Note: the PDK is modified. The flow below ran on IHP SG13G2 with a modified .lib file, in which the cells' delays, pin capacitances and power were randomly rescaled. The results are therefore not those of the original IHP SG13G2. The other PDK files (.lef, .gds, wire RC) are unchanged.

===== src/rtl/filter_pkg.sv =====
// Shared widths, reset-default configuration and the configuration record
// for the parameterised trapezoidal shaping filter.
package filter_pkg;

    localparam int unsigned SIZE_ADC_DATA    = 14;
    localparam int unsigned SIZE_FILTER_DATA = 16;
    localparam int unsigned SIZE_ACC_DATA    = 32;
    localparam int unsigned DEF_DEPTH_LOG2   = 6;
    localparam int unsigned DEF_M_W          = 10;
    localparam int unsigned SHIFT_W          = 5;

    localparam int unsigned DEF_K     = 5;
    localparam int unsigned DEF_L     = 9;
    localparam int unsigned DEF_M     = 0;
    localparam int unsigned DEF_SHIFT = 5;

    typedef struct packed {
        logic [DEF_DEPTH_LOG2-1:0] k;
        logic [DEF_DEPTH_LOG2-1:0] l;
        logic [DEF_M_W-1:0]        m;
        logic [SHIFT_W-1:0]        shift;
    } cfg_t;

    localparam cfg_t CFG_DEFAULT = '{
        k:     DEF_DEPTH_LOG2'(DEF_K),
        l:     DEF_DEPTH_LOG2'(DEF_L),
        m:     DEF_M_W'(DEF_M),
        shift: SHIFT_W'(DEF_SHIFT)
    };

endpackage


===== src/rtl/trap_delay_line.sv =====
// Ring-buffer sample history with three read taps (k, l, k+l). A tap reads
// zero until enough samples have arrived, so the filter starts from zeros.
module trap_delay_line
    import filter_pkg::*;
#(
    parameter int unsigned DATA_W     = SIZE_ADC_DATA,
    parameter int unsigned DEPTH_LOG2 = DEF_DEPTH_LOG2
) (
    input  logic                  clk,
    input  logic                  reset,
    input  logic                  wr_en,
    input  logic [DATA_W-1:0]     wr_data,
    input  logic                  restart,
    input  logic [DEPTH_LOG2-1:0] dly_k,
    input  logic [DEPTH_LOG2-1:0] dly_l,
    output logic [DATA_W-1:0]     tap_k_c,
    output logic [DATA_W-1:0]     tap_l_c,
    output logic [DATA_W-1:0]     tap_kl_c
);

    localparam int unsigned DEPTH    = 1 << DEPTH_LOG2;
    localparam int unsigned FW       = DEPTH_LOG2 + 1;
    localparam logic [FW-1:0] FILL_MAX = FW'(DEPTH);

    logic [DATA_W-1:0]     mem [DEPTH];
    logic [DEPTH_LOG2-1:0] wp_q;
    logic [FW-1:0]         fill_q;
    logic [FW-1:0]         fill_eff_c;
    logic [FW-1:0]         fill_d;
    logic [FW-1:0]         dly_kl_c;
    logic [DEPTH_LOG2-1:0] idx_k_c;
    logic [DEPTH_LOG2-1:0] idx_l_c;
    logic [DEPTH_LOG2-1:0] idx_kl_c;

    // Sample storage; stale contents are masked by the fill counter.
    always_ff @(posedge clk) begin
        if (wr_en) begin
            mem[wp_q] <= wr_data;
        end
    end

    // Write pointer wraps at the buffer depth; fill counter saturates there.
    always_ff @(posedge clk or negedge reset) begin
        if (!reset) begin
            wp_q   <= '0;
            fill_q <= '0;
        end else begin
            if (wr_en) begin
                wp_q <= wp_q + DEPTH_LOG2'(1);
            end
            fill_q <= fill_d;
        end
    end

    // A restart makes the current sample the first one of a fresh history.
    always_comb begin
        fill_eff_c = restart ? '0 : fill_q;
        fill_d     = fill_eff_c;
        if (wr_en && (fill_eff_c != FILL_MAX)) begin
            fill_d = fill_eff_c + FW'(1);
        end
    end

    // Tap reads relative to the slot the current sample is about to occupy.
    always_comb begin
        dly_kl_c = FW'(dly_k) + FW'(dly_l);
        idx_k_c  = wp_q - dly_k;
        idx_l_c  = wp_q - dly_l;
        idx_kl_c = wp_q - dly_kl_c[DEPTH_LOG2-1:0];
        tap_k_c  = (fill_eff_c < FW'(dly_k)) ? '0 : mem[idx_k_c];
        tap_l_c  = (fill_eff_c < FW'(dly_l)) ? '0 : mem[idx_l_c];
        tap_kl_c = (fill_eff_c < dly_kl_c)   ? '0 : mem[idx_kl_c];
    end

endmodule


===== src/rtl/trap_filter_param.sv =====
// Trapezoidal shaping filter with pole-zero correction, runtime-loadable
// k/l/M/shift, saturating output and a four-register pipeline.
module trap_filter_param
    import filter_pkg::*;
#(
    parameter int unsigned ADC_W      = SIZE_ADC_DATA,
    parameter int unsigned OUT_W      = SIZE_FILTER_DATA,
    parameter int unsigned ACC_W      = SIZE_ACC_DATA,
    parameter int unsigned DEPTH_LOG2 = DEF_DEPTH_LOG2,
    parameter int unsigned M_W        = DEF_M_W
) (
    input  logic                    clk,
    input  logic                    reset,
    input  logic [ADC_W-1:0]        in_data,
    input  logic                    in_valid,
    input  logic [DEPTH_LOG2-1:0]   cfg_k,
    input  logic [DEPTH_LOG2-1:0]   cfg_l,
    input  logic [M_W-1:0]          cfg_m,
    input  logic [SHIFT_W-1:0]      cfg_shift,
    input  logic                    cfg_load,
    output logic                    cfg_err,
    output logic signed [OUT_W-1:0] out_data,
    output logic                    out_valid,
    output logic                    ovf
);

    localparam int unsigned DW    = ADC_W + 2;
    localparam int unsigned KLW   = DEPTH_LOG2 + 1;
    localparam int unsigned DEPTH = 1 << DEPTH_LOG2;
    localparam int unsigned HI_W  = ACC_W - OUT_W + 1;
    localparam logic [KLW-1:0] KL_MAX = KLW'(DEPTH - 1);

    logic [DEPTH_LOG2-1:0] k_q;
    logic [DEPTH_LOG2-1:0] l_q;
    logic [M_W-1:0]        m_q;
    logic [SHIFT_W-1:0]    shift_q;

    logic [KLW-1:0]        kl_sum_c;
    logic                  cfg_ok_c;
    logic                  load_ok_c;
    logic [DEPTH_LOG2-1:0] k_eff_c;
    logic [DEPTH_LOG2-1:0] l_eff_c;

    logic [ADC_W-1:0]      tap_k_c;
    logic [ADC_W-1:0]      tap_l_c;
    logic [ADC_W-1:0]      tap_kl_c;

    logic signed [DW-1:0]    d_c;
    logic signed [DW-1:0]    d_q;
    logic                    v1_q;
    logic                    v2_q;
    logic                    v3_q;
    logic signed [ACC_W-1:0] p_q;
    logic signed [ACC_W-1:0] r_q;
    logic signed [ACC_W-1:0] s_q;
    logic signed [ACC_W-1:0] d_ext_c;
    logic signed [ACC_W-1:0] m_ext_c;
    logic signed [ACC_W-1:0] p_next_c;
    logic signed [ACC_W-1:0] r_next_c;
    logic signed [ACC_W-1:0] shifted_c;
    logic [HI_W-1:0]         hi_c;
    logic                    sat_c;
    logic signed [OUT_W-1:0] res_c;

    // Legality of the presented config and the taps the current sample uses.
    always_comb begin
        kl_sum_c  = KLW'(cfg_k) + KLW'(cfg_l);
        cfg_ok_c  = (cfg_k != '0) && (cfg_k <= cfg_l) && (kl_sum_c <= KL_MAX);
        load_ok_c = cfg_load && cfg_ok_c;
        k_eff_c   = load_ok_c ? cfg_k : k_q;
        l_eff_c   = load_ok_c ? cfg_l : l_q;
    end

    trap_delay_line #(
        .DATA_W     (ADC_W),
        .DEPTH_LOG2 (DEPTH_LOG2)
    ) u_dly (
        .clk      (clk),
        .reset    (reset),
        .wr_en    (in_valid),
        .wr_data  (in_data),
        .restart  (load_ok_c),
        .dly_k    (k_eff_c),
        .dly_l    (l_eff_c),
        .tap_k_c  (tap_k_c),
        .tap_l_c  (tap_l_c),
        .tap_kl_c (tap_kl_c)
    );

    // Active configuration and sticky rejection flag.
    always_ff @(posedge clk or negedge reset) begin
        if (!reset) begin
            k_q     <= DEPTH_LOG2'(CFG_DEFAULT.k);
            l_q     <= DEPTH_LOG2'(CFG_DEFAULT.l);
            m_q     <= M_W'(CFG_DEFAULT.m);
            shift_q <= SHIFT_W'(CFG_DEFAULT.shift);
            cfg_err <= 1'b0;
        end else if (cfg_load) begin
            cfg_err <= !cfg_ok_c;
            if (cfg_ok_c) begin
                k_q     <= cfg_k;
                l_q     <= cfg_l;
                m_q     <= cfg_m;
                shift_q <= cfg_shift;
            end
        end
    end

    // Datapath arithmetic: difference, pole-zero term, output shift and clamp.
    always_comb begin
        d_c       = DW'(in_data) - DW'(tap_k_c) - DW'(tap_l_c) + DW'(tap_kl_c);
        d_ext_c   = ACC_W'(d_q);
        m_ext_c   = ACC_W'({1'b0, m_q});
        p_next_c  = p_q + d_ext_c;
        r_next_c  = p_next_c + (d_ext_c * m_ext_c);
        shifted_c = s_q >>> shift_q;
        hi_c      = shifted_c[ACC_W-1:OUT_W-1];
        sat_c     = !((&hi_c) || !(|hi_c));
        res_c     = shifted_c[OUT_W-1:0];
        if (sat_c) begin
            res_c = shifted_c[ACC_W-1] ? {1'b1, {(OUT_W-1){1'b0}}}
                                       : {1'b0, {(OUT_W-1){1'b1}}};
        end
    end

    // Stage 1: difference of current sample and the three taps.
    always_ff @(posedge clk or negedge reset) begin
        if (!reset) begin
            v1_q <= 1'b0;
            d_q  <= '0;
        end else begin
            v1_q <= in_valid;
            if (in_valid) begin
                d_q <= d_c;
            end
        end
    end

    // Stage 2: p accumulator and the pole-zero corrected r.
    always_ff @(posedge clk or negedge reset) begin
        if (!reset) begin
            v2_q <= 1'b0;
            p_q  <= '0;
            r_q  <= '0;
        end else begin
            v2_q <= v1_q && !load_ok_c;
            if (load_ok_c) begin
                p_q <= '0;
            end else if (v1_q) begin
                p_q <= p_next_c;
                r_q <= r_next_c;
            end
        end
    end

    // Stage 3: s accumulator.
    always_ff @(posedge clk or negedge reset) begin
        if (!reset) begin
            v3_q <= 1'b0;
            s_q  <= '0;
        end else begin
            v3_q <= v2_q && !load_ok_c;
            if (load_ok_c) begin
                s_q <= '0;
            end else if (v2_q) begin
                s_q <= s_q + r_q;
            end
        end
    end

    // Stage 4: shifted, saturated output and sticky overflow.
    always_ff @(posedge clk or negedge reset) begin
        if (!reset) begin
            out_valid <= 1'b0;
            out_data  <= '0;
            ovf       <= 1'b0;
        end else begin
            out_valid <= v3_q && !load_ok_c;
            if (v3_q && !load_ok_c) begin
                out_data <= res_c;
                if (sat_c) begin
                    ovf <= 1'b1;
                end
            end
        end
    end

endmodule


===== config.mk =====
export PLATFORM = ihp-sg13g2
export DESIGN_NAME = trap_filter_param
export DESIGN_NICKNAME = d
export VERILOG_FILES = /design/src/rtl/filter_pkg.sv /design/src/rtl/trap_delay_line.sv /design/src/rtl/trap_filter_param.sv
export SDC_FILE = /design/constraint.sdc
export NUM_CORES = 2
export LEC_CHECK = 0
export BUFFER_PORTS_ARGS = -buffer_cell sg13g2_buf_2
export CORE_MARGIN = 24
export CORE_UTILIZATION = 40
export DETAILED_ROUTE_END_ITERATION = 8
export GPL_TIMING_DRIVEN = 0
export LIB_FILES = /design/modified/sg13g2_stdcell_typ_1p20V_25C.lib
export PLACE_DENSITY = 0.65
export SYNTH_ARGS = -nofsm -noshare
export SYNTH_HDL_FRONTEND = slang
export SYNTH_HIERARCHICAL = 1
export SYNTH_SLANG_ARGS = --single-unit
export TNS_END_PERCENT = 50

===== constraint.sdc =====
create_clock -name clk -period 4.7 [get_ports clk]
set_input_delay 0 -clock clk [delete_from_list [all_inputs] [get_ports clk]]
set_output_delay 0 -clock clk [all_outputs]
set_load 0.005 [all_outputs]

===== ihp-sg13g2_excerpts/config.mk =====
# Some lines of ihp-sg13g2/config.mk
# The design's config.mk overrides what is set with ?=.
export DONT_USE_CELLS += \
sg13g2_lgcp_1 \
sg13g2_sighold \
sg13g2_slgcp_1 \
sg13g2_dfrbp_2
export IO_PLACER_V ?= Metal2
export IO_PLACER_H ?= Metal3
export CORE_MARGIN ?= 17.5
export PLACE_DENSITY ?= 0.65
export MIN_ROUTING_LAYER    ?= Metal2
export MAX_ROUTING_LAYER    ?= Metal5

===== ihp-sg13g2_excerpts/tech.lef =====
# Some lines of ihp-sg13g2/lef/sg13g2_tech.lef
LAYER Metal2
  TYPE ROUTING ;
  DIRECTION VERTICAL ;
  PITCH 0.48 ;
  WIDTH 0.20 ;
END Metal2
LAYER Metal3
  TYPE ROUTING ;
  DIRECTION HORIZONTAL ;
  PITCH 0.42 ;
  WIDTH 0.20 ;
END Metal3
LAYER Metal4
  TYPE ROUTING ;
  DIRECTION VERTICAL ;
  PITCH 0.48 ;
  WIDTH 0.20 ;
END Metal4
LAYER Metal5
  TYPE ROUTING ;
  DIRECTION HORIZONTAL ;
  PITCH 0.42 ;
  WIDTH 0.20 ;
END Metal5
# Some lines of ihp-sg13g2/lef/sg13g2_stdcell.lef
SITE CoreSite
  CLASS CORE ;
  SIZE 0.48 BY 3.78 ;
END CoreSite

===== ihp-sg13g2_excerpts/setRC.tcl =====
# Some lines of ihp-sg13g2/setRC.tcl
# Resistance in kohm and capacitance in pF, per um of wire. Final timing uses extracted values instead.
set_layer_rc -layer Metal2 -resistance 2.53519E-03 -capacitance 1.69121E-04
set_layer_rc -layer Metal3 -resistance 1.54329E-03 -capacitance 1.82832E-04
set_layer_rc -layer Metal4 -resistance 6.31424E-04 -capacitance 1.66454E-04
set_layer_rc -layer Metal5 -resistance 6.84051E-04 -capacitance 8.57431E-05
set_wire_rc -signal -resistance 2.07259E-03 -capacitance 1.73072E-04
set_wire_rc -clock -resistance 2.48603E-03 -capacitance 1.44812E-04

===== ihp-sg13g2_excerpts/modified/cells.lib =====
/* Modified .lib (not the original IHP SG13G2 values) */
/* Excerpt of the modified library that the flow read. It holds, for a selection of cell families,
   the type with the most total area after synthesis. It also covers part of the worst setup path
   after layout. Delay tables are given for some arcs of that path, cut to the rows and columns near
   its slews and loads. Of an arc's conditions, only those that set its delay on the path are kept.
   Further tables are examples, with their first few index points only. Everything else is left out.
   */
/* /design/modified/sg13g2_stdcell_typ_1p20V_25C.lib (modified) */
library (sg13g2_stdcell_typ_1p20V_25C) {
  delay_model : table_lookup;
  capacitive_load_unit (1,pf);
  leakage_power_unit : "1pW";
  time_unit : "1ns";
  voltage_unit : "1V";
  input_threshold_pct_fall : 50;
  input_threshold_pct_rise : 50;
  nom_voltage : 1.2;
  output_threshold_pct_fall : 50;
  output_threshold_pct_rise : 50;
  slew_lower_threshold_pct_fall : 20;
  slew_lower_threshold_pct_rise : 20;
  slew_upper_threshold_pct_fall : 80;
  slew_upper_threshold_pct_rise : 80;
  power_lut_template (POWER_7x7ds1) {
    variable_1 : input_transition_time;
    variable_2 : total_output_net_capacitance;
  }
  lu_table_template (TIMING_DELAY_7x7ds1) {
    variable_1 : input_net_transition;
    variable_2 : total_output_net_capacitance;
  }
  power_lut_template (passive_POWER_7x1ds1) {
    variable_1 : input_transition_time;
  }
  cell (sg13g2_a21oi_1) {
    area : 9.072;
    cell_leakage_power : 75.5548;
    pin (Y) {
      direction : "output";
      function : "!((A1*A2)+B1)";
    }
    pin (A1) {
      direction : "input";
      capacitance : 0.00325503;
    }
    pin (A2) {
      direction : "input";
      capacitance : 0.00329345;
    }
    pin (B1) {
      direction : "input";
      capacitance : 0.00310855;
    }
  }
  cell (sg13g2_a221oi_1) {
    area : 14.5152;
    pin (Y) {
      direction : "output";
      function : "!((A1*A2)+(B1*B2)+C1)";
      timing () {
        related_pin : "B1";
        timing_sense : negative_unate;
        timing_type : combinational;
        when : "(A1 * !A2 * B2 * !C1)";
        cell_rise (TIMING_DELAY_7x7ds1) {
          index_1 ("0.0186, 0.0966");
          index_2 ("0.001, 0.0234, 0.039");
          values ( \
            "0.0916182, 0.284383, 0.416436", \
            "0.117221, 0.312912, 0.445538" \
          );
        }
      }
    }
    pin (A1) {
      direction : "input";
      capacitance : 0.00320387;
    }
    pin (A2) {
      direction : "input";
      capacitance : 0.00324267;
    }
    pin (B1) {
      direction : "input";
      capacitance : 0.00315849;
    }
    pin (B2) {
      direction : "input";
      capacitance : 0.00326224;
    }
    pin (C1) {
      direction : "input";
      capacitance : 0.00308437;
    }
  }
  cell (sg13g2_and2_1) {
    area : 9.072;
    cell_leakage_power : 180.269;
    pin (X) {
      direction : "output";
      function : "(A*B)";
      timing () {
        related_pin : "A";
        timing_sense : positive_unate;
        timing_type : combinational;
        cell_rise (TIMING_DELAY_7x7ds1) {
          index_1 ("0.0186, 0.0966");
          index_2 ("0.001, 0.0234, 0.039");
          values ( \
            "0.0424304, 0.0864525, 0.114422", \
            "0.0630318, 0.107677, 0.135598" \
          );
        }
      }
    }
    pin (A) {
      direction : "input";
      capacitance : 0.00244086;
    }
    pin (B) {
      direction : "input";
      capacitance : 0.00243468;
    }
  }
  cell (sg13g2_buf_1) {
    area : 7.2576;
    cell_leakage_power : 99.2853;
    pin (X) {
      direction : "output";
      function : "A";
    }
    pin (A) {
      direction : "input";
      capacitance : 0.00242183;
    }
  }
  cell (sg13g2_buf_16) {
    area : 45.36;
    pin (X) {
      direction : "output";
      function : "A";
      timing () {
        related_pin : "A";
        timing_sense : positive_unate;
        timing_type : combinational;
        cell_fall (TIMING_DELAY_7x7ds1) {
          index_1 ("0.0186, 0.0966, 0.174");
          index_2 ("0.001, 0.3744");
          values ( \
            "0.0517608, 0.106239", \
            "0.0821287, 0.137668", \
            "0.102292, 0.159506" \
          );
        }
      }
    }
    pin (A) {
      direction : "input";
      capacitance : 0.0182434;
    }
  }
  cell (sg13g2_dfrbpq_1) {
    area : 48.9888;
    cell_leakage_power : 393.097;
    pin (Q) {
      direction : "output";
      function : "IQ";
      timing () {
        related_pin : "CLK";
        timing_sense : non_unate;
        timing_type : rising_edge;
        cell_rise (TIMING_DELAY_7x7ds1) {
          index_1 ("0.0186, 0.0966, 0.174");
          index_2 ("0.001, 0.0234, 0.039");
          values ( \
            "0.159438, 0.225987, 0.270169", \
            "0.197761, 0.264896, 0.309197", \
            "0.223943, 0.290955, 0.335244" \
          );
        }
      }
    }
    pin (CLK) {
      direction : "input";
      capacitance : 0.00301895;
      internal_power () {
        rise_power (passive_POWER_7x1ds1) {
          index_1 ("0.0186, 0.0966");
          values ( \
            "0.0144713, 0.0139653" \
          );
        }
      }
    }
    pin (D) {
      direction : "input";
      capacitance : 0.00154739;
    }
    pin (RESET_B) {
      direction : "input";
      capacitance : 0.00554446;
    }
    ff (IQ,IQN) {
      clear : "RESET_B'";
      clocked_on : "CLK";
      next_state : "D";
    }
  }
  cell (sg13g2_inv_1) {
    area : 5.4432;
    cell_leakage_power : 55.4428;
    pin (Y) {
      direction : "output";
      function : "!(A)";
      timing () {
        related_pin : "A";
        timing_sense : negative_unate;
        timing_type : combinational;
        cell_rise (TIMING_DELAY_7x7ds1) {
          index_1 ("0.0186, 0.0966, 0.174");
          index_2 ("0.001, 0.0234, 0.039");
          values ( \
            "0.0176856, 0.0730113, 0.110198", \
            "0.0342567, 0.109546, 0.148214", \
            "0.042535, 0.138486, 0.181664" \
          );
        }
      }
    }
    pin (A) {
      direction : "input";
      capacitance : 0.00266673;
    }
  }
  cell (sg13g2_mux4_1) {
    area : 38.1024;
    cell_leakage_power : 506.823;
    pin (X) {
      direction : "output";
      function : "(A0*(!S0*!S1))+(A1*(S0*!S1))+(A2*(!S0*S1))+(A3*(S0*S1))";
      timing () {
        related_pin : "A0";
        timing_sense : positive_unate;
        timing_type : combinational;
        cell_rise (TIMING_DELAY_7x7ds1) {
          index_1 ("0.0186, 0.0966");
          index_2 ("0.001, 0.0234");
          values ( \
            "0.0893705, 0.141164", \
            "0.11079, 0.162671" \
          );
        }
      }
      internal_power () {
        related_pin : "S1";
        rise_power (POWER_7x7ds1) {
          index_1 ("0.0186, 0.0966, 0.174");
          index_2 ("0.001, 0.0234, 0.039");
          values ( \
            "0.0119727, 0.0124544, 0.012528", \
            "0.0124451, 0.0130286, 0.0130669", \
            "0.0128829, 0.0133242, 0.0134402" \
          );
        }
      }
    }
    pin (A0) {
      direction : "input";
      capacitance : 0.00258763;
    }
    pin (A1) {
      direction : "input";
      capacitance : 0.00256656;
    }
    pin (A2) {
      direction : "input";
      capacitance : 0.00258638;
    }
    pin (A3) {
      direction : "input";
      capacitance : 0.00264381;
    }
    pin (S0) {
      direction : "input";
      capacitance : 0.00767137;
    }
    pin (S1) {
      direction : "input";
      capacitance : 0.00466679;
    }
  }
  cell (sg13g2_nand2_1) {
    area : 7.2576;
    cell_leakage_power : 79.6207;
    pin (Y) {
      direction : "output";
      function : "!(A*B)";
    }
    pin (A) {
      direction : "input";
      capacitance : 0.00268391;
    }
    pin (B) {
      direction : "input";
      capacitance : 0.00276965;
    }
  }
  cell (sg13g2_nand2_2) {
    area : 10.8864;
    pin (Y) {
      direction : "output";
      function : "!(A*B)";
      timing () {
        related_pin : "A";
        timing_sense : negative_unate;
        timing_type : combinational;
        cell_rise (TIMING_DELAY_7x7ds1) {
          index_1 ("0.0186, 0.0966, 0.174");
          index_2 ("0.001, 0.0468");
          values ( \
            "0.0126758, 0.0537497", \
            "0.0241626, 0.0801982", \
            "0.0297128, 0.101037" \
          );
        }
      }
    }
    pin (A) {
      direction : "input";
      capacitance : 0.00520021;
    }
    pin (B) {
      direction : "input";
      capacitance : 0.00531321;
    }
  }
  cell (sg13g2_nor2_1) {
    area : 7.2576;
    cell_leakage_power : 68.8265;
    pin (Y) {
      direction : "output";
      function : "!(A+B)";
    }
    pin (A) {
      direction : "input";
      capacitance : 0.00240214;
    }
    pin (B) {
      direction : "input";
      capacitance : 0.00230606;
    }
  }
  cell (sg13g2_nor3_2) {
    area : 16.3296;
    pin (Y) {
      direction : "output";
      function : "!(A+B+C)";
      timing () {
        related_pin : "C";
        timing_sense : negative_unate;
        timing_type : combinational;
        cell_fall (TIMING_DELAY_7x7ds1) {
          index_1 ("0.0186, 0.0966");
          index_2 ("0.001, 0.0468, 0.078");
          values ( \
            "0.0133686, 0.0457737, 0.0668633", \
            "0.0264682, 0.0740912, 0.0969174" \
          );
        }
      }
    }
    pin (A) {
      direction : "input";
      capacitance : 0.00455016;
    }
    pin (B) {
      direction : "input";
      capacitance : 0.00454392;
    }
    pin (C) {
      direction : "input";
      capacitance : 0.00440176;
    }
  }
  cell (sg13g2_o21ai_1) {
    area : 9.072;
    cell_leakage_power : 138.038;
    pin (Y) {
      direction : "output";
      function : "!((A1+A2)*B1)";
      timing () {
        related_pin : "A1";
        timing_sense : negative_unate;
        timing_type : combinational;
        cell_rise (TIMING_DELAY_7x7ds1) {
          index_1 ("0.0186, 0.0966, 0.174");
          index_2 ("0.001, 0.0234");
          values ( \
            "0.0374312, 0.125231", \
            "0.053395, 0.143378", \
            "0.063775, 0.158908" \
          );
        }
      }
    }
    pin (A1) {
      direction : "input";
      capacitance : 0.00380985;
    }
    pin (A2) {
      direction : "input";
      capacitance : 0.00377488;
    }
    pin (B1) {
      direction : "input";
      capacitance : 0.00362688;
    }
  }
  cell (sg13g2_or2_1) {
    area : 9.072;
    cell_leakage_power : 149.363;
    pin (X) {
      direction : "output";
      function : "(A+B)";
      timing () {
        related_pin : "A";
        timing_sense : positive_unate;
        timing_type : combinational;
        cell_rise (TIMING_DELAY_7x7ds1) {
          index_1 ("0.0186, 0.0966, 0.174");
          index_2 ("0.001, 0.0234, 0.039");
          values ( \
            "0.0467844, 0.101543, 0.137592", \
            "0.0776302, 0.132823, 0.168917", \
            "0.0975225, 0.153437, 0.189496" \
          );
        }
      }
    }
    pin (A) {
      direction : "input";
      capacitance : 0.00261688;
    }
    pin (B) {
      direction : "input";
      capacitance : 0.00243495;
    }
  }
  cell (sg13g2_tiehi) {
    area : 7.2576;
    cell_leakage_power : 39.4849;
    pin (L_HI) {
      direction : "output";
      function : "1";
    }
  }
  cell (sg13g2_xnor2_1) {
    area : 14.5152;
    cell_leakage_power : 132.442;
    pin (Y) {
      direction : "output";
      function : "!(A^B)";
      internal_power () {
        related_pin : "B";
        rise_power (POWER_7x7ds1) {
          index_1 ("0.0186, 0.0966");
          index_2 ("0.001, 0.0234, 0.039");
          values ( \
            "0.00723874, 0.00720866, 0.00704443", \
            "0.0069319, 0.00707536, 0.0070405" \
          );
        }
      }
    }
    pin (A) {
      direction : "input";
      capacitance : 0.004385;
    }
    pin (B) {
      direction : "input";
      capacitance : 0.00396888;
    }
  }
  cell (sg13g2_xor2_1) {
    area : 14.5152;
    pin (X) {
      direction : "output";
      function : "(A^B)";
      timing () {
        related_pin : "B";
        timing_sense : positive_unate;
        timing_type : combinational;
        when : "!A";
        cell_rise (TIMING_DELAY_7x7ds1) {
          index_1 ("0.0186, 0.0966, 0.174");
          index_2 ("0.001, 0.0234");
          values ( \
            "0.050904, 0.138276", \
            "0.0721997, 0.161048", \
            "0.0866782, 0.175579" \
          );
        }
      }
    }
    pin (A) {
      direction : "input";
      capacitance : 0.00448131;
    }
    pin (B) {
      direction : "input";
      capacitance : 0.00400578;
    }
  }
}

(results with the modified .lib)
# Cells and area after synthesis, for the excerpt's cell types
[synth_cell_usage]
columns = ["cell_type", "n", "area_um2"]
rows = [
  ["dfrbpq_1", 1070, 52418.0],
  ["mux4_1", 873, 33263.4],
  ["xnor2_1", 438, 6357.7],
  ["buf_1", 806, 5849.6],
  ["o21ai_1", 454, 4118.7],
  ["nand2_1", 543, 3940.9],
  ["nor2_1", 421, 3055.4],
  ["a21oi_1", 292, 2649.0],
  ["xor2_1", 168, 2438.6],
  ["a221oi_1", 74, 1074.1],
  ["and2_1", 113, 1025.1],
  ["inv_1", 145, 789.3],
  ["or2_1", 69, 626.0],
  ["buf_16", 6, 272.2],
  ["nand2_2", 9, 98.0],
  ["nor3_2", 1, 16.3],
  ["tiehi", 1, 7.3],
  ["types not in the excerpt (25)", 2121, 30741.3],
  ["all cells", 7604, 148740.8],
]

# Slew, load and delay along the final worst setup path
# Extracted parasitics: loads include the wires, and delays are computed at the effective capacitance, not at the whole load.
[layout_launch]
kind = "in2reg"
port_arrival_ns = 0.0000
[layout_arcs]
columns = ["cell_type", "arc", "edge_in_out", "wire_delay_in_ns", "input_transition_ns", "fanout", "output_load_pF", "cell_delay_ns", "t_out_ns"]
rows = [
  ["buf_16", "A -> X", "fall -> fall", 0.0004, 0.0007, 3, 0.0204, 0.0476, 0.0479],
  ["a22oi_1", "A2 -> Y", "fall -> rise", 0.0007, 0.0157, 1, 0.0059, 0.0853, 0.1339],
  ["nor3_2", "C -> Y", "rise -> fall", 0.0001, 0.0831, 1, 0.0046, 0.0277, 0.1617],
  ["a21o_1", "B1 -> X", "fall -> fall", 0.0000, 0.0172, 2, 0.0089, 0.1078, 0.2695],
  ["o21ai_1", "A1 -> Y", "fall -> rise", 0.0001, 0.0416, 1, 0.0045, 0.0560, 0.3256],
  ["a21oi_1", "A1 -> Y", "rise -> fall", 0.0000, 0.0480, 1, 0.0043, 0.0626, 0.3882],
  ["a21o_1", "B1 -> X", "fall -> fall", 0.0000, 0.0473, 1, 0.0047, 0.1081, 0.4964],
  ["a221oi_1", "B1 -> Y", "fall -> rise", 0.0000, 0.0306, 2, 0.0058, 0.1371, 0.6335],
  ["nor2b_2", "B_N -> Y", "rise -> rise", 0.0000, 0.1374, 1, 0.0106, 0.0966, 0.7301],
  ["buf_8", "A -> X", "rise -> rise", 0.0001, 0.0376, 3, 0.0384, 0.0651, 0.7953],
  ["buf_16", "A -> X", "rise -> rise", 0.0008, 0.0263, 6, 0.0469, 0.0563, 0.8524],
  ["buf_16", "A -> X", "rise -> rise", 0.0005, 0.0208, 7, 0.0357, 0.0523, 0.9052],
  ["[32 not listed]", "-", "-", "-", "-", "-", "-", "-", "-"],
  ["a22oi_1", "B2 -> Y", "rise -> fall", 0.0001, 0.0522, 1, 0.0051, 0.0612, 4.2901],
  ["a221oi_1", "A2 -> Y", "fall -> rise", 0.0000, 0.0610, 1, 0.0132, 0.2340, 4.5242],
  ["buf_2", "A -> X", "rise -> rise", 0.0002, 0.2143, 5, 0.0257, 0.1364, 4.6608],
  ["buf_2", "A -> X", "rise -> rise", 0.0004, 0.0549, 2, 0.0132, 0.0757, 4.7369],
  ["nor3_2", "C -> Y", "rise -> fall", 0.0002, 0.0317, 1, 0.0051, 0.0187, 4.7557],
  ["a221oi_1", "C1 -> Y", "fall -> rise", 0.0000, 0.0246, 1, 0.0034, 0.0774, 4.8331],
  ["buf_2", "A -> X", "rise -> rise", 0.0000, 0.1076, 3, 0.0214, 0.1054, 4.9385],
  ["o21ai_1", "A2 -> Y", "rise -> fall", 0.0005, 0.0458, 1, 0.0058, 0.0384, 4.9774],
  ["nand2_2", "A -> Y", "fall -> rise", 0.0000, 0.0411, 3, 0.0171, 0.0319, 5.0093],
  ["buf_1", "A -> X", "rise -> rise", 0.0002, 0.0304, 1, 0.0049, 0.0542, 5.0637],
  ["xor2_1", "B -> X", "rise -> rise", 0.0000, 0.0243, 1, 0.0043, 0.0653, 5.1291],
  ["a21oi_1", "A2 -> Y", "rise -> fall", 0.0000, 0.0444, 1, 0.0022, 0.0563, 5.1855],
]
[layout_path_end]
arrival_ns = 5.1855
required_time_ns = 4.9085
setup_slack_ns = -0.2770

(results with the modified .lib)
==> results.py <==
metrics = {
    "outcome": {
        "outcome": "finished with violations",
        "violations": "fanout limit, setup timing",
    },
    "global_route": {
        "first_global_vias": 66800,
        "grt_max_degree": 17,
        "grt_pass1_wl_mm": 614,
        "grt_use_total_pct": 12.9,
        "antenna_found_initial": 12,
        "grt_overflow": 0,
    },
    "hold_path": {
        "hp-start": "cfg_m[9]",
        "hold_class": "primary input to flip-flop",
        "hold_depth": 3,
        "hold_path_end": "m_q[9]$_DFFE_PN0P_",
    },
    "place": {
        "dp.cells": 9133,
        "post-dp-hpwl_mm": 362,
        "post-place-ws_ns": -2.86,
        "place.gp.congestion": 0.567,
        "io_buffer_count": 52,
    },
    "logic_synthesis": {
        "synth_cell_type_count": 42,
        "netlist_area_mm2": 0.149,
        "synth_warnings": 4,
        "synth_comb_area_leader": "multiplexers",
        "netlist_instances": 7604,
        "synth_xor_area_share_pct": 5.91,
        "synth_flop_cell": "dfrbpq_1",
        "synth_simple_gate_area_share_pct": 10.4,
        "synth_compound_area_share_pct": 6.90,
        "ys_ff_latch": 1070,
        "yosysTopAreaCell": "dfrbpq_1",
        "synth_top_area_share_pct": 35.2,
        "synth_area_leaders": "dfrbpq_1 35%, mux4_1 22%, mux2_1 13%",
        "synthMuxAreaShare_pct": 35.3,
        "synth_seq_area_share_pct": 35.2,
        "avgSynthCellArea_um2": 19.6,
    },
    "route": {
        "ant_nets": 0,
        "drc": 0,
        "wl_metal3_mm": 187,
        "dr_wl_metal4_mm": 53.1,
        "viasPerCell": 7.43,
        "dr_total_vias": 70600,
        "metal2_length_mm": 207,
        "wl_per_cell_um": 47.5,
        "drtIter0Drc": 6795,
        "dr.pass1.iters": 6,
        "wl_mm": 451,
        "routed.top_layer": "Metal5",
    },
    "sta": {
        "hold_viol_final": 0,
        "slew_headroom_pct": 78.7,
        "timing.final.crit_period_ns": 4.98,
        "setup_viol": 6,
        "rsz0062_at_grt": "yes",
        "drv_fanout": 1,
        "finalWorstSetupSlack_ns": -0.277,
        "finClkSkew_ns": 0.0365,
        "tightest_slew_ns": 0.535,
        "fmax_ghz": 0.201,
        "fin_crit_sh_pct": 106,
        "slew_viol_final": 0,
    },
    "clocking": {
        "h-tree-depth": 5,
        "cts_buffer_depth": 4,
        "cts_root_buf": "buf_16",
        "cts_tree": "done",
        "cts_sinks": 1070,
        "cts_buffers": 183,
        "clock_latency_ns": 0.37,
        "clk_pin_slew_ns": 0.02,
    },
    "worst_setup_path": {
        "critPathLaunchType": "primary input",
        "timing.rr.end": "d_q[14]$_DFFE_PN0P_",
        "critical-path-max-stage-delay_ns": 0.28,
        "setup.worst_path.end_class": "flip-flop",
        "critPathSlowestCell": "buf_2",
        "rr_startpoint": "u_dly/wp_q[1]$_DFFE_PN0P_",
        "path_max_fanout": 8,
        "arrival_ns": 5.19,
        "cp_data_required_time_ns": 4.91,
        "ff2ff_setup_slack_ns": 0.05,
        "rr_worst_depth": 46,
        "path_class": "primary input to flip-flop",
    },
    "final_layout": {
        "synthToLayoutAreaGrowth_pct": 16.4,
        "finish.utilization_pct": 47.0,
        "nets": 9541,
        "final_common_cell": "buf_1",
        "final_cells": 9502,
        "mostFrequentLayoutCells": "1291 x buf_1, 1070 x dfrbpq_1, 1051 x mux2_1, 896 x tiehi, 873 x mux4_1",
        "drive_gt1_share_pct": 7.97,
    },
    "floorplan": {
        "tapCellCount": 0,
        "die_h_um": 658,
        "core_area_mm2": 0.369,
        "die_w_um": 658,
        "dieArea_mm2": 0.433,
        "rows": 160,
        "initial_core_util_pct": 40.3,
        "io_pins": 64,
    },
    "job": {
        "max_cap_violations": 0,
    },
}
==> critical path: cells and delay by family <==
family	cells	cell delay, ns
compound gates	20	1.86
simple gates	9	0.47
buf+inv	19	1.95
mux	4	0.56
xor+xnor	4	0.34
==> cells in the mapped netlist, types with 46 or more instances <==
cell type  instances
xor2_1           168
mux2_1          1052
nand2b_1          97
inv_1            145
xnor2_1          438
nand4_1           56
buf_4             46
nand3_1          110
nor2_1           421
buf_2            131
mux4_1           873
a22oi_1           97
buf_1            806
dfrbpq_1        1070
and2_1           113
nor4_1            50
a221oi_1          74
o21ai_1          454
or2_1             69
a21o_1            81
nor2b_1          124
nor3_1           107
a21oi_1          292
nand2_1          543
==> worst max-delay path by stage <==
stage	slack [ns]	end	from
after global routing	-0.47	d_q[14]$_DFFE_PN0P_	cfg_k[0]
final	-0.28	d_q[14]$_DFFE_PN0P_	cfg_k[0]
after detailed placement	-2.86	d_q[15]$_DFFE_PN0P_	cfg_k[1]
after global placement	-2.06	d_q[15]$_DFFE_PN0P_	cfg_k[1]
after CTS	-0.17	d_q[15]$_DFFE_PN0P_	cfg_l[0]
after floorplan	0.02	d_q[15]$_DFFE_PN0P_	cfg_k[1]
==> per-layer routing <==
layer	vias up	GRT usage, %
Metal3	4244	19.4
Metal5	-	0.268
Metal2	33700	30.2
Metal1	32300	-
Metal4	246	2.89
==> registers in the layout (all words and copies together) (netlist names), 5 cells and up <==
signal and count:
k_q 6, u_dly/fill_q 7, u_dly/wp_q 6, p_q 32, r_q 32, u_dly/mem 896
l_q 6, shift_q 5, d_q 16, s_q 32, out_data 16, m_q 10
==> per-stage QoR <==
| step | TNS, ns | cell area, um2 | hold WS, ns |
|---|---|---|---|
| after CTS | -0.661 | 172000 | 0.000453 |
| after floorplan | 0 | 155000 | 0.0329 |
| after global routing | -2.36 | 173000 | 0.0100 |
| after detailed placement | -27.18 | 160000 | 0.111 |
| final | -1.15 | 173000 | 0.103 |
| after global placement | -16.24 | 156000 | 0.112 |
==> area by class of cell <==
class | count | area (um2)
inverters | 145 | 793
multi-input cells | 5376 | 87100
clock buffers | 189 | 8570
diodes | 1 | 5.44
clock inverters | 1 | 7.26
plain buffers | 1005 | 9460
fillers | 20500 | 196000
tie cells | 896 | 6500
repair buffers | 819 | 8240
flip-flops and latches | 1070 | 52400
==> cell families (layout without fill, tap and decap cells) <==
logic type / Yosys count / after routing
mux: 1931 / 1931
xor+xnor: 606 / 606
flops: 1070 / 1070
compound gates: 1021 / 1021
simple gates: 1818 / 1818
buf+inv: 1157 / 2159
other cells: 1 / 897
==> what timing repair did <==
item                                   CTS  global route
setup buffers                          127            28
setup endpoints to repair               13            15
pin swaps                               31            38
endpoints found under the hold margin   77             1
hold buffers                            55             1
cloned                                   0             0
gates resized for setup                392           106
Power is left out: the tool's default activity adds up to more than one toggle a clock period on the data nets, which glitch-free logic cannot reach.
